$ cat config.mk
export PLATFORM = ihp-sg13g2
export DESIGN_NAME = lcd_frame_timer
export DESIGN_NICKNAME = d
export VERILOG_FILES = /design/src/rtl/gfx_timing_pkg.sv /design/src/rtl/wrap_counter.sv /design/src/rtl/lcd_frame_timer.sv
export SDC_FILE = /design/constraint.sdc
export NUM_CORES = 1
export LEC_CHECK = 0
export BUFFER_PORTS_ARGS = -buffer_cell sg13g2_buf_1
export CAP_MARGIN = 40
export CORE_MARGIN = 20
export CORE_UTILIZATION = 55
export CTS_BUF_LIST = sg13g2_buf_16
export DETAILED_ROUTE_END_ITERATION = 7
export PLACE_DENSITY = 0.9
export SLEW_MARGIN = 20
export SYNTH_ARGS = -nofsm -noshare
export SYNTH_HDL_FRONTEND = slang
export SYNTH_SLANG_ARGS = --single-unit
export TNS_END_PERCENT = 5
$ cat constraint.sdc
create_clock -name graphics_clock -period 1.4 [get_ports graphics_clock]
set_input_delay 0.14 -clock graphics_clock [delete_from_list [all_inputs] [get_ports graphics_clock]]
set_output_delay 0.14 -clock graphics_clock [all_outputs]
set_load 0.03 [all_outputs]
$ cat src/rtl/gfx_timing_pkg.sv
// Shared graphics timing constants and counter types.
// Defaults describe the GBA LCD: 240x160 visible, 308x228 total, 4 clocks per dot.
package gfx_timing_pkg;

    localparam int GBA_H_ACTIVE = 240;
    localparam int GBA_H_TOTAL  = 308;
    localparam int GBA_V_ACTIVE = 160;
    localparam int GBA_V_TOTAL  = 228;
    localparam int GBA_DOT_DIV  = 4;

    typedef logic [8:0] hcount_t;
    typedef logic [7:0] vcount_t;

endpackage

$ cat src/rtl/wrap_counter.sv
// Modulo counter 0..MAX with synchronous clear and a terminal-count flag.
// Clear has priority over the count enable.
module wrap_counter #(
    parameter int WIDTH = 8,
    parameter int MAX   = 255
) (
    input  logic             graphics_clock,
    input  logic             reset,
    input  logic             en,
    input  logic             clear,
    output logic [WIDTH-1:0] Q,
    output logic             last
);

    localparam logic [WIDTH-1:0] MAX_V = WIDTH'(MAX);

    logic [WIDTH-1:0] q_q;
    logic [WIDTH-1:0] q_d;

    assign last = (q_q == MAX_V);
    assign Q    = q_q;

    always_comb begin
        q_d = q_q;
        if (clear) begin
            q_d = '0;
        end else if (en) begin
            q_d = last ? '0 : q_q + WIDTH'(1);
        end
    end

    always_ff @(posedge graphics_clock or posedge reset) begin
        if (reset) begin
            q_q <= '0;
        end else begin
            q_q <= q_d;
        end
    end

endmodule

$ cat src/rtl/lcd_frame_timer.sv
// LCD frame timing: dot prescaler, h/v counters, framebuffer write address,
// blanking/LYC status, one-cycle event pulses and the double-buffer swap.
module lcd_frame_timer
    import gfx_timing_pkg::*;
#(
    parameter int H_ACTIVE = GBA_H_ACTIVE,
    parameter int H_TOTAL  = GBA_H_TOTAL,
    parameter int V_ACTIVE = GBA_V_ACTIVE,
    parameter int V_TOTAL  = GBA_V_TOTAL,
    parameter int DOT_DIV  = GBA_DOT_DIV,
    parameter int ADDR_W   = 17,
    parameter int HC_W     = $clog2(H_TOTAL),
    parameter int VC_W     = $clog2(V_TOTAL)
) (
    input  logic              graphics_clock,
    input  logic              reset,
    input  logic              enable,
    input  logic [VC_W-1:0]   vcount_target,
    output logic              dot_en,
    output logic [HC_W-1:0]   hcount,
    output logic [VC_W-1:0]   vcount,
    output logic              wen,
    output logic [ADDR_W-1:0] fb_addr,
    output logic              hblank,
    output logic              vblank,
    output logic              vcount_match,
    output logic              irq_hblank,
    output logic              irq_vblank,
    output logic              irq_vcount,
    output logic              toggle,
    output logic              front_buf
);

    localparam int PRE_W = (DOT_DIV > 1) ? $clog2(DOT_DIV) : 1;

    localparam logic [HC_W-1:0] H_ACT      = HC_W'(H_ACTIVE);
    localparam logic [HC_W-1:0] H_ACT_M1   = HC_W'(H_ACTIVE - 1);
    localparam logic [VC_W-1:0] V_ACT      = VC_W'(V_ACTIVE);
    localparam logic [VC_W-1:0] V_ACT_M1   = VC_W'(V_ACTIVE - 1);
    localparam logic [VC_W-1:0] V_BLK_LAST = VC_W'(V_TOTAL - 2);

    if (H_ACTIVE >= H_TOTAL) begin : g_bad_h
        $error("lcd_frame_timer: H_ACTIVE must be less than H_TOTAL");
    end
    if (V_ACTIVE >= V_TOTAL - 1) begin : g_bad_v
        $error("lcd_frame_timer: V_ACTIVE must be less than V_TOTAL-1");
    end
    if (DOT_DIV < 1) begin : g_bad_div
        $error("lcd_frame_timer: DOT_DIV must be at least 1");
    end
    if (longint'(H_ACTIVE) * longint'(V_ACTIVE) >= (longint'(1) << ADDR_W)) begin : g_bad_addr
        $error("lcd_frame_timer: ADDR_W too narrow for H_ACTIVE*V_ACTIVE");
    end

    // Only the prescaler's terminal flag matters; its phase value is not consumed.
    logic [PRE_W-1:0] pre_phase_unused;
    logic             pre_last;
    logic             h_last;
    logic             v_last;
    logic             line_wrap;
    logic             frame_wrap;
    logic [VC_W-1:0]  v_next;

    logic [ADDR_W-1:0] fb_addr_q, fb_addr_d;
    logic              front_buf_q, front_buf_d;
    logic              irq_hblank_q, irq_hblank_d;
    logic              irq_vblank_q, irq_vblank_d;
    logic              irq_vcount_q, irq_vcount_d;
    logic              toggle_q, toggle_d;

    wrap_counter #(.WIDTH(PRE_W), .MAX(DOT_DIV - 1)) u_pre (
        .graphics_clock (graphics_clock),
        .reset          (reset),
        .en             (enable),
        .clear          (1'b0),
        .Q              (pre_phase_unused),
        .last           (pre_last)
    );

    wrap_counter #(.WIDTH(HC_W), .MAX(H_TOTAL - 1)) u_hcount (
        .graphics_clock (graphics_clock),
        .reset          (reset),
        .en             (dot_en),
        .clear          (1'b0),
        .Q              (hcount),
        .last           (h_last)
    );

    wrap_counter #(.WIDTH(VC_W), .MAX(V_TOTAL - 1)) u_vcount (
        .graphics_clock (graphics_clock),
        .reset          (reset),
        .en             (line_wrap),
        .clear          (1'b0),
        .Q              (vcount),
        .last           (v_last)
    );

    assign dot_en       = enable & pre_last;
    assign line_wrap    = dot_en & h_last;
    assign frame_wrap   = line_wrap & v_last;
    assign v_next       = v_last ? '0 : vcount + VC_W'(1);

    assign wen          = enable && (hcount < H_ACT) && (vcount < V_ACT);
    assign hblank       = (hcount >= H_ACT);
    assign vblank       = (vcount >= V_ACT) && (vcount <= V_BLK_LAST);
    assign vcount_match = (vcount == vcount_target);

    // Pulses are decoded one edge early so they line up with the new counter value.
    always_comb begin
        fb_addr_d = fb_addr_q;
        if (frame_wrap) begin
            fb_addr_d = '0;
        end else if (dot_en && wen) begin
            fb_addr_d = fb_addr_q + ADDR_W'(1);
        end
        front_buf_d  = front_buf_q ^ frame_wrap;
        irq_hblank_d = dot_en && (hcount == H_ACT_M1);
        irq_vblank_d = line_wrap && (vcount == V_ACT_M1);
        irq_vcount_d = line_wrap && (v_next == vcount_target);
        toggle_d     = frame_wrap;
    end

    always_ff @(posedge graphics_clock or posedge reset) begin
        if (reset) begin
            fb_addr_q    <= '0;
            front_buf_q  <= 1'b0;
            irq_hblank_q <= 1'b0;
            irq_vblank_q <= 1'b0;
            irq_vcount_q <= 1'b0;
            toggle_q     <= 1'b0;
        end else begin
            fb_addr_q    <= fb_addr_d;
            front_buf_q  <= front_buf_d;
            irq_hblank_q <= irq_hblank_d;
            irq_vblank_q <= irq_vblank_d;
            irq_vcount_q <= irq_vcount_d;
            toggle_q     <= toggle_d;
        end
    end

    assign fb_addr    = fb_addr_q;
    assign front_buf  = front_buf_q;
    assign irq_hblank = irq_hblank_q & enable;
    assign irq_vblank = irq_vblank_q & enable;
    assign irq_vcount = irq_vcount_q & enable;
    assign toggle     = toggle_q & enable;

endmodule

==> results of run 1 <==
==> metrics by stage <==
stage | std cells | hold WS (ns) | setup TNS [ns] | power, W
4_1_cts | 364 | 0.221 | 0 | 0.00342
6_report | 366 | 0.226 | 0 | 0.00340
3_3_place_gp | 348 | 0.268 | 0 | 0.00206
2_1_floorplan | 277 | 0.268 | 0 | 0.00197
5_1_grt | 366 | 0.254 | -0.00805 | 0.00350
3_5_place_dp | 348 | 0.267 | 0 | 0.00207
==> flip-flops by register name, summed over array words and instances (netlist names), 2 cells and up <==
register    count
u_vcount.Q      8
u_pre.Q         2
fb_addr        17
u_hcount.Q      9
==> synthesized netlist by cell type (8+ instances only) <==
| cell type | number | area [um^2] |
|---|---|---|
| sg13g2_nand2_1 | 22 | 160 |
| sg13g2_buf_1 | 12 | 87.1 |
| sg13g2_dfrbpq_1 | 41 | 2010 |
| sg13g2_or3_1 | 8 | 102 |
| sg13g2_and2_1 | 9 | 81.6 |
| sg13g2_o21ai_1 | 17 | 154 |
| sg13g2_xnor2_1 | 17 | 247 |
| sg13g2_nand3_1 | 16 | 145 |
| sg13g2_nor2_1 | 23 | 167 |
| sg13g2_nor4_1 | 9 | 98.0 |
| sg13g2_xor2_1 | 13 | 189 |
| sg13g2_a21oi_1 | 12 | 109 |
| sg13g2_inv_1 | 14 | 76.2 |
| sg13g2_nand4_1 | 21 | 229 |
==> final cells by class <==
type / instances / area [um^2]
inverter: 14 / 78.0
fill: 330 / 2040
clock buffer: 9 / 408
clock inverter: 7 / 38.1
sequential: 41 / 2010
multi-input combinational: 205 / 2120
timing repair buffer: 90 / 689
==> worst max path at each step <==
stage	slack (ns)	cells after the start	endpoint	start
floorplan	0.09	4	vcount_match	u_vcount.Q[2]$_DFFE_PP0P_
global placement	0.14	6	irq_vcount_q$_DFF_PP0_	u_pre.Q[1]$_DFFE_PP0P_
detailed placement	0.07	7	fb_addr[12]$_DFFE_PP0P_	u_vcount.Q[5]$_DFFE_PP0P_
CTS	0.04	7	fb_addr[12]$_DFFE_PP0P_	u_vcount.Q[5]$_DFFE_PP0P_
global route	-0.008	6	irq_vcount_q$_DFF_PP0_	u_vcount.Q[5]$_DFFE_PP0P_
finish	0.08	7	fb_addr[11]$_DFFE_PP0P_	u_vcount.Q[5]$_DFFE_PP0P_
==> power breakdown <==
part / switching (W) / internal, W
Clock: 0.000383 / 0.000948
Sequential: 0.0000626 / 0.00169
Combinational: 0.000204 / 0.000111
Total: 0.000650 / 0.00275
==> logic make-up (layout without fill, tap and decap cells) <==
kind of cell | Yosys count | count (layout)
mux | 2 | 2
compound gates | 36 | 36
buf+inv | 31 | 120
xor+xnor | 30 | 30
flops | 41 | 41
simple gates | 137 | 137
==> repair_timing <==
item                       in CTS  in global routing
setup endpoints to repair       0                 11
gates resized for setup         0                  4
setup buffers                   0                  2
==> per-layer routing <==
metal   share of wire [%]  up-vias  track usage [%]
Metal2                 54     1011             20.1
Metal5                  0        -                0
Metal3                 43       56             10.7
Metal1                  -     1172                -
Metal4                3.2        0            0.201
==> tightest hold or removal path, stage by stage <==
cell	delay [ns]
sg13g2_buf_1	0.07
sg13g2_nor2_1	0.04
sg13g2_a21oi_1	0.04
sg13g2_nor4_1	0.05
==> impl_results.rst, run 1 <==
.. list-table::
   :header-rows: 1

   * - Metric
     - Value
   * - Status
     - finished clean
   * - Number of detailed-routing iterations run before antenna repair
     - 4
   * - Placed instance area
     - 4870 um^2
   * - Portion of the post-synthesis area used by sequential elements
     - 46.0%
   * - Fraction of final layout cells sized beyond drive strength 1
     - 6.01%
   * - Final count of negative-setup-slack endpoints
     - 0
   * - Fraction of synthesized area in multiplexers
     - 0.831%
   * - Initial Util
     - 59.1%
   * - Post-detailed-routing wire length
     - 8820 um
   * - H-tree depth
     - 3
   * - Count of warnings emitted by yosys
     - 1
   * - Static power due to leakage
     - 164 nW
   * - Cts-stage hold buffer count
     - 0
   * - Post-DP HPWL
     - 6810 um
   * - Count of cells along the worst hold path
     - 4
   * - Flip-flop and latch count after synthesis
     - 41
   * - Largest fanout on the critical path
     - 7
   * - CTS tree
     - done
   * - R2R Path End
     - fb_addr[11]$_DFFE_PP0P_
   * - Most common cell after layout, fill and taps aside
     - sg13g2_buf_1
   * - Number of buffers inserted by port buffering
     - 54
   * - Full die area
     - 16700 um^2
   * - Area inside the core boundary
     - 7380 um^2
   * - Start-to-end type of the worst setup path
     - flop to flop
   * - P&R area growth vs syn
     - 22.4%
   * - Most common cell type on the critical path
     - sg13g2_buf_1
   * - Pins over their fanout limit
     - 0
   * - WL Metal3
     - 3760 um
   * - Final worst-path setup slack
     - 0.0784 ns
   * - Combinational family with the most area after synthesis
     - simple AND/OR/NAND/NOR gates
   * - Vias per inst
     - 6.12
   * - Leading cell types in the layout, fill and taps excluded
     - 81 x sg13g2_buf_1, 41 x sg13g2_dfrbpq_1, 23 x sg13g2_nor2_1, 22 x sg13g2_nand2_1, 21 x sg13g2_nand4_1
   * - Setup slack after placement
     - 0.0718 ns
   * - Vias in the first global route
     - 2253
   * - Worst-case hold path end point
     - irq_vcount_q$_DFF_PP0_
   * - Die W
     - 129 um
   * - Slowest stage cell, crit path
     - sg13g2_dfrbpq_1
   * - Number of antenna violations at the first check in global routing
     - 0
   * - Num CTS Buffers
     - 9
   * - Headroom to the max-slew limit
     - 91.8%
   * - Largest net degree at the start of global routing
     - 9
   * - Synth Area per Inst
     - 15.8 um^2
   * - Worst supply voltage drop on vdd
     - 6.27 mV
   * - Slew at the pin closest to its max-slew limit
     - 0.206 ns
   * - Final period demand of the worst path
     - 1.32 ns
   * - Main synth FF type
     - sg13g2_dfrbpq_1
   * - Arrival time reported for the critical path endpoint
     - 1.34 ns
   * - Clk root buf
     - sg13g2_buf_16
   * - Hold Path Origin
     - vcount_target[6]
   * - Launch instance of the worst register-to-register path
     - u_vcount.Q[5]$_DFFE_PP0P_
   * - Number of nets in the final layout
     - 372
   * - Crit start category
     - flop
   * - Net Count, Synth
     - 288
   * - Site row count
     - 22
   * - Xor and xnor area share after synthesis
     - 9.98%
   * - DRC violation count after routing
     - 0
   * - Total grt overflow
     - 0
   * - Number of buffer and inverter instances along the worst setup path
     - 2
   * - Cells traversed along the worst timing path
     - o21ai_1, nand4_1, buf_1, buf_1, or2_1, or3_1, a21oi_1
   * - Number of violations reported at the end of detailed-routing iteration 0
     - 130
   * - Final routed wire length divided by cell count
     - 24.1 um
   * - Post-synthesis compound-gate area fraction
     - 7.98%
   * - Hold WC Path Type
     - input port to flop
   * - Layout Utilization
     - 72.3%
   * - Final slew viol count
     - 0
   * - Total count of hold-check failures in the final report
     - 0
   * - Gp weighted congestion
     - 0.504
   * - Number of antenna repair diodes
     - 0
   * - Synth Cell Area
     - 4370 um^2
   * - Share of synthesized cell area in and, or, nand and nor gates
     - 29.8%
   * - Setup crit end kind
     - flop
   * - Via count
     - 2239
   * - Clock input transition at the sequential cells of the worst setup and hold paths
     - 0.02 ns
   * - Ratio of total power to cell area
     - 636 nW/um^2
   * - Total routing resource utilization after global routing
     - 7.46%
   * - Count of antenna-violating nets left after detailed routing
     - 0
   * - Number of clock sinks seen by CTS
     - 41
   * - Achievable Freq
     - 757 MHz
   * - Unrepaired setup endpoints after global routing
     - yes
   * - Fin area
     - 5340 um^2
   * - Number of cells on the worst reg-to-reg path
     - 7
   * - Tap cells
     - 0
   * - Metal2 wire length
     - 4780 um
   * - Slack of the worst reg-to-reg path
     - 0.08 ns
   * - Data required time of the worst path
     - 1.42 ns
   * - CTS Buffer Depth
     - 2
   * - # Max-Cap Violations
     - 0
   * - Die height
     - 129 um
   * - Post-synth cell types
     - 30
   * - Insertion delay to the later sink of the worst-skew pair
     - 0.16 ns
   * - Critical path's top delay family
     - simple AND/OR/NAND/NOR gates
   * - First-pass GRT wire length
     - 14000 um
   * - Cell count after synthesis
     - 277
   * - Part of the cycle the worst path needs
     - 94.4%
   * - Routed wl Metal4
     - 280 um
   * - Max incr delay on CP
     - 0.23 ns
   * - Setup skew after layout
     - 0.00172 ns
   * - IO Pins
     - 55
Note: power is estimated with default switching activity, not from simulation.
==> inputs of run 2 (changes only) <==
--- a/config.mk
+++ b/config.mk
@@ -7,11 +7,14 @@
 export LEC_CHECK = 0
 export BUFFER_PORTS_ARGS = -buffer_cell sg13g2_buf_1
 export CAP_MARGIN = 40
+export CORE_ASPECT_RATIO = 0.75
 export CORE_MARGIN = 20
 export CORE_UTILIZATION = 55
 export CTS_BUF_LIST = sg13g2_buf_16
+export CTS_CLUSTER_SIZE = 7
 export DETAILED_ROUTE_END_ITERATION = 7
 export PLACE_DENSITY = 0.9
+export RECOVER_POWER = 100
 export SLEW_MARGIN = 20
 export SYNTH_ARGS = -nofsm -noshare
 export SYNTH_HDL_FRONTEND = slang
==> impl_results.rst, run 2 (same netlist as run 1, synthesis figures left out) <==
.. list-table::
   :header-rows: 1

   * - Metric
     - Value
   * - Total grt overflow
     - 0
   * - Static power due to leakage
     - 161 nW
   * - Setup skew after layout
     - 0.00322 ns
   * - Count of antenna-violating nets left after detailed routing
     - 0
   * - IO Pins
     - 55
   * - Accumulated negative setup slack
     - 0 ns
   * - Headroom to the max-slew limit
     - 89.8%
   * - Part of the cycle the worst path needs
     - 94.6%
   * - Data required time of the worst path
     - 1.42 ns
   * - Num CTS Buffers
     - 9
   * - Arrival time reported for the critical path endpoint
     - 1.35 ns
   * - Crit start category
     - flop
   * - Largest net degree at the start of global routing
     - 9
   * - Tap cells
     - 0
   * - P&R area growth vs syn
     - 21.4%
   * - Number of violations reported at the end of detailed-routing iteration 0
     - 94
   * - Gp weighted congestion
     - 0.515
   * - Final slew viol count
     - 0
   * - Pins over their fanout limit
     - 0
   * - # Max-Cap Violations
     - 0
   * - Final worst-path setup slack
     - 0.0758 ns
   * - Die height
     - 117 um
   * - Achievable Freq
     - 755 MHz
   * - Placed cells
     - 349
   * - DRC violation count after routing
     - 0
   * - Full die area
     - 16700 um^2
   * - Final count of negative-setup-slack endpoints
     - 0
   * - Number of detailed-routing iterations run before antenna repair
     - 4
   * - Number of antenna repair diodes
     - 0
   * - Slew at the pin closest to its max-slew limit
     - 0.255 ns
   * - Hold WC Path Type
     - input port to flop
   * - Critical Path Start
     - u_hcount.Q[6]$_DFFE_PP0P_
   * - First-pass GRT wire length
     - 14800 um
   * - Via count
     - 2254
   * - Setup crit end kind
     - flop
   * - Unrepaired setup endpoints after global routing
     - yes
   * - Die W
     - 143 um
   * - Largest fanout on the critical path
     - 8
   * - Initial Util
     - 59.5%
   * - Total count of hold-check failures in the final report
     - 0
   * - Number of nets in the final layout
     - 371
   * - Final routed wire length divided by cell count
     - 25.9 um
   * - CTS Buffer Depth
     - 2
   * - Worst supply voltage drop on vdd
     - 16.0 mV
   * - Vias in the first global route
     - 2223
   * - Setup bufs post-CTS
     - 0
   * - Status
     - finished clean
   * - Most common cell after layout, fill and taps aside
     - sg13g2_buf_1
   * - Slack of the worst reg-to-reg path
     - 0.08 ns
   * - Leading cell types in the layout, fill and taps excluded
     - 84 x sg13g2_buf_1, 41 x sg13g2_dfrbpq_1, 24 x sg13g2_nor2_1, 22 x sg13g2_nand2_1
   * - Clk root buf
     - sg13g2_buf_16
   * - Start-to-end type of the worst setup path
     - flop to flop
   * - Tot Pwr
     - 0.00340 W
   * - Fin cells
     - 365
   * - Final period demand of the worst path
     - 1.32 ns
   * - CTS tree
     - done
   * - Number of clock sinks seen by CTS
     - 41
   * - Flip-flop count of the largest register after layout
     - 17
   * - Number of buffers inserted by port buffering
     - 54
   * - Number of cells on the worst reg-to-reg path
     - 6
   * - Area inside the core boundary
     - 7340 um^2
   * - Total routing resource utilization after global routing
     - 7.88%
   * - Launch instance of the worst register-to-register path
     - u_hcount.Q[6]$_DFFE_PP0P_
   * - Post-detailed-routing wire length
     - 9440 um
   * - Endpoint of the most critical setup path
     - u_vcount.Q[7]$_DFFE_PP0P_
   * - Clock input transition at the sequential cells of the worst setup and hold paths
     - 0.02 ns
   * - Setup slack after placement
     - 0.0779 ns
   * - Number of antenna violations at the first check in global routing
     - 0
   * - Post-DP HPWL
     - 7460 um
   * - Ratio of total power to cell area
     - 642 nW/um^2
   * - Vias per inst
     - 6.18
   * - Site row count
     - 19
   * - H-tree depth
     - 3
   * - Insertion delay to the later sink of the worst-skew pair
     - 0.16 ns
   * - R2R Path End
     - u_vcount.Q[7]$_DFFE_PP0P_
   * - Layout filler cell count
     - 328
   * - Fraction of final layout cells sized beyond drive strength 1
     - 4.66%
   * - Cts-stage hold buffer count
     - 0
-- run 2: critical path, stage by stage (launching register included) --
cell and delay (ns):
sg13g2_dfrbpq_1 0.25, sg13g2_nor2_1 0.08, sg13g2_nand4_1 0.25, sg13g2_nor3_2 0.14, sg13g2_buf_2 0.14, sg13g2_nand4_1 0.16, sg13g2_a221oi_1 0.17
-- run 2: area by class of cell --
type / count / area (um^2) / share of cell area, %
clock inverters: 7 / 38.1 / 0.719
multi-input cells: 205 / 2120 / 39.9
flip-flops and latches: 41 / 2010 / 37.9
inverters: 14 / 76.2 / 1.44
clock buffers: 9 / 408 / 7.70
repair buffers: 89 / 655 / 12.4
-- run 2: metrics by stage --
step           util (%)  area (um^2)  hold slack (ns)
6_report           72.2         5300            0.248
5_1_grt            72.2         5300            0.273
4_1_cts            72.3         5310            0.244
3_5_place_dp       66.2         4860            0.269
3_3_place_gp       66.2         4860            0.267
2_1_floorplan         -         4370            0.268
-- run 2: worst min path at each step --
| stage | endpoint | from | cells past startpoint |
|---|---|---|---|
| 2_1_floorplan | u_pre.Q[1]$_DFFE_PP0P_ | u_pre.Q[1]$_DFFE_PP0P_ | 1 |
| 3_3_place_gp | front_buf$_DFF_PP0_ | front_buf$_DFF_PP0_ | 1 |
| 3_5_place_dp | front_buf$_DFF_PP0_ | front_buf$_DFF_PP0_ | 1 |
| 4_1_cts | irq_vcount_q$_DFF_PP0_ | vcount_target[6] | 4 |
| 5_1_grt | irq_vcount_q$_DFF_PP0_ | vcount_target[6] | 4 |
| 6_report | irq_vcount_q$_DFF_PP0_ | vcount_target[6] | 4 |
-- run 2: layer usage --
layer,up-vias,track usage (%),wire length (um)
Metal5,-,0,2
Metal4,2,0,270
Metal3,58,12.4,4220
Metal2,1022,20.0,4950
Metal1,1172,-,-
-- run 2: where the power goes --
| group | total (W) | switching, W | internal [W] |
|---|---|---|---|
| registers | 0.00176 | 0.0000712 | 0.00169 |
| logic | 0.000316 | 0.000207 | 0.000109 |
| clock network | 0.00132 | 0.000377 | 0.000947 |
-- run 2: timing repair --
| action | in CTS | in global routing |
|---|---|---|
| resized for setup | 0 | 5 |
| setup endpoints to repair | 0 | 16 |
| endpoints found under the hold margin | 0 | 0 |
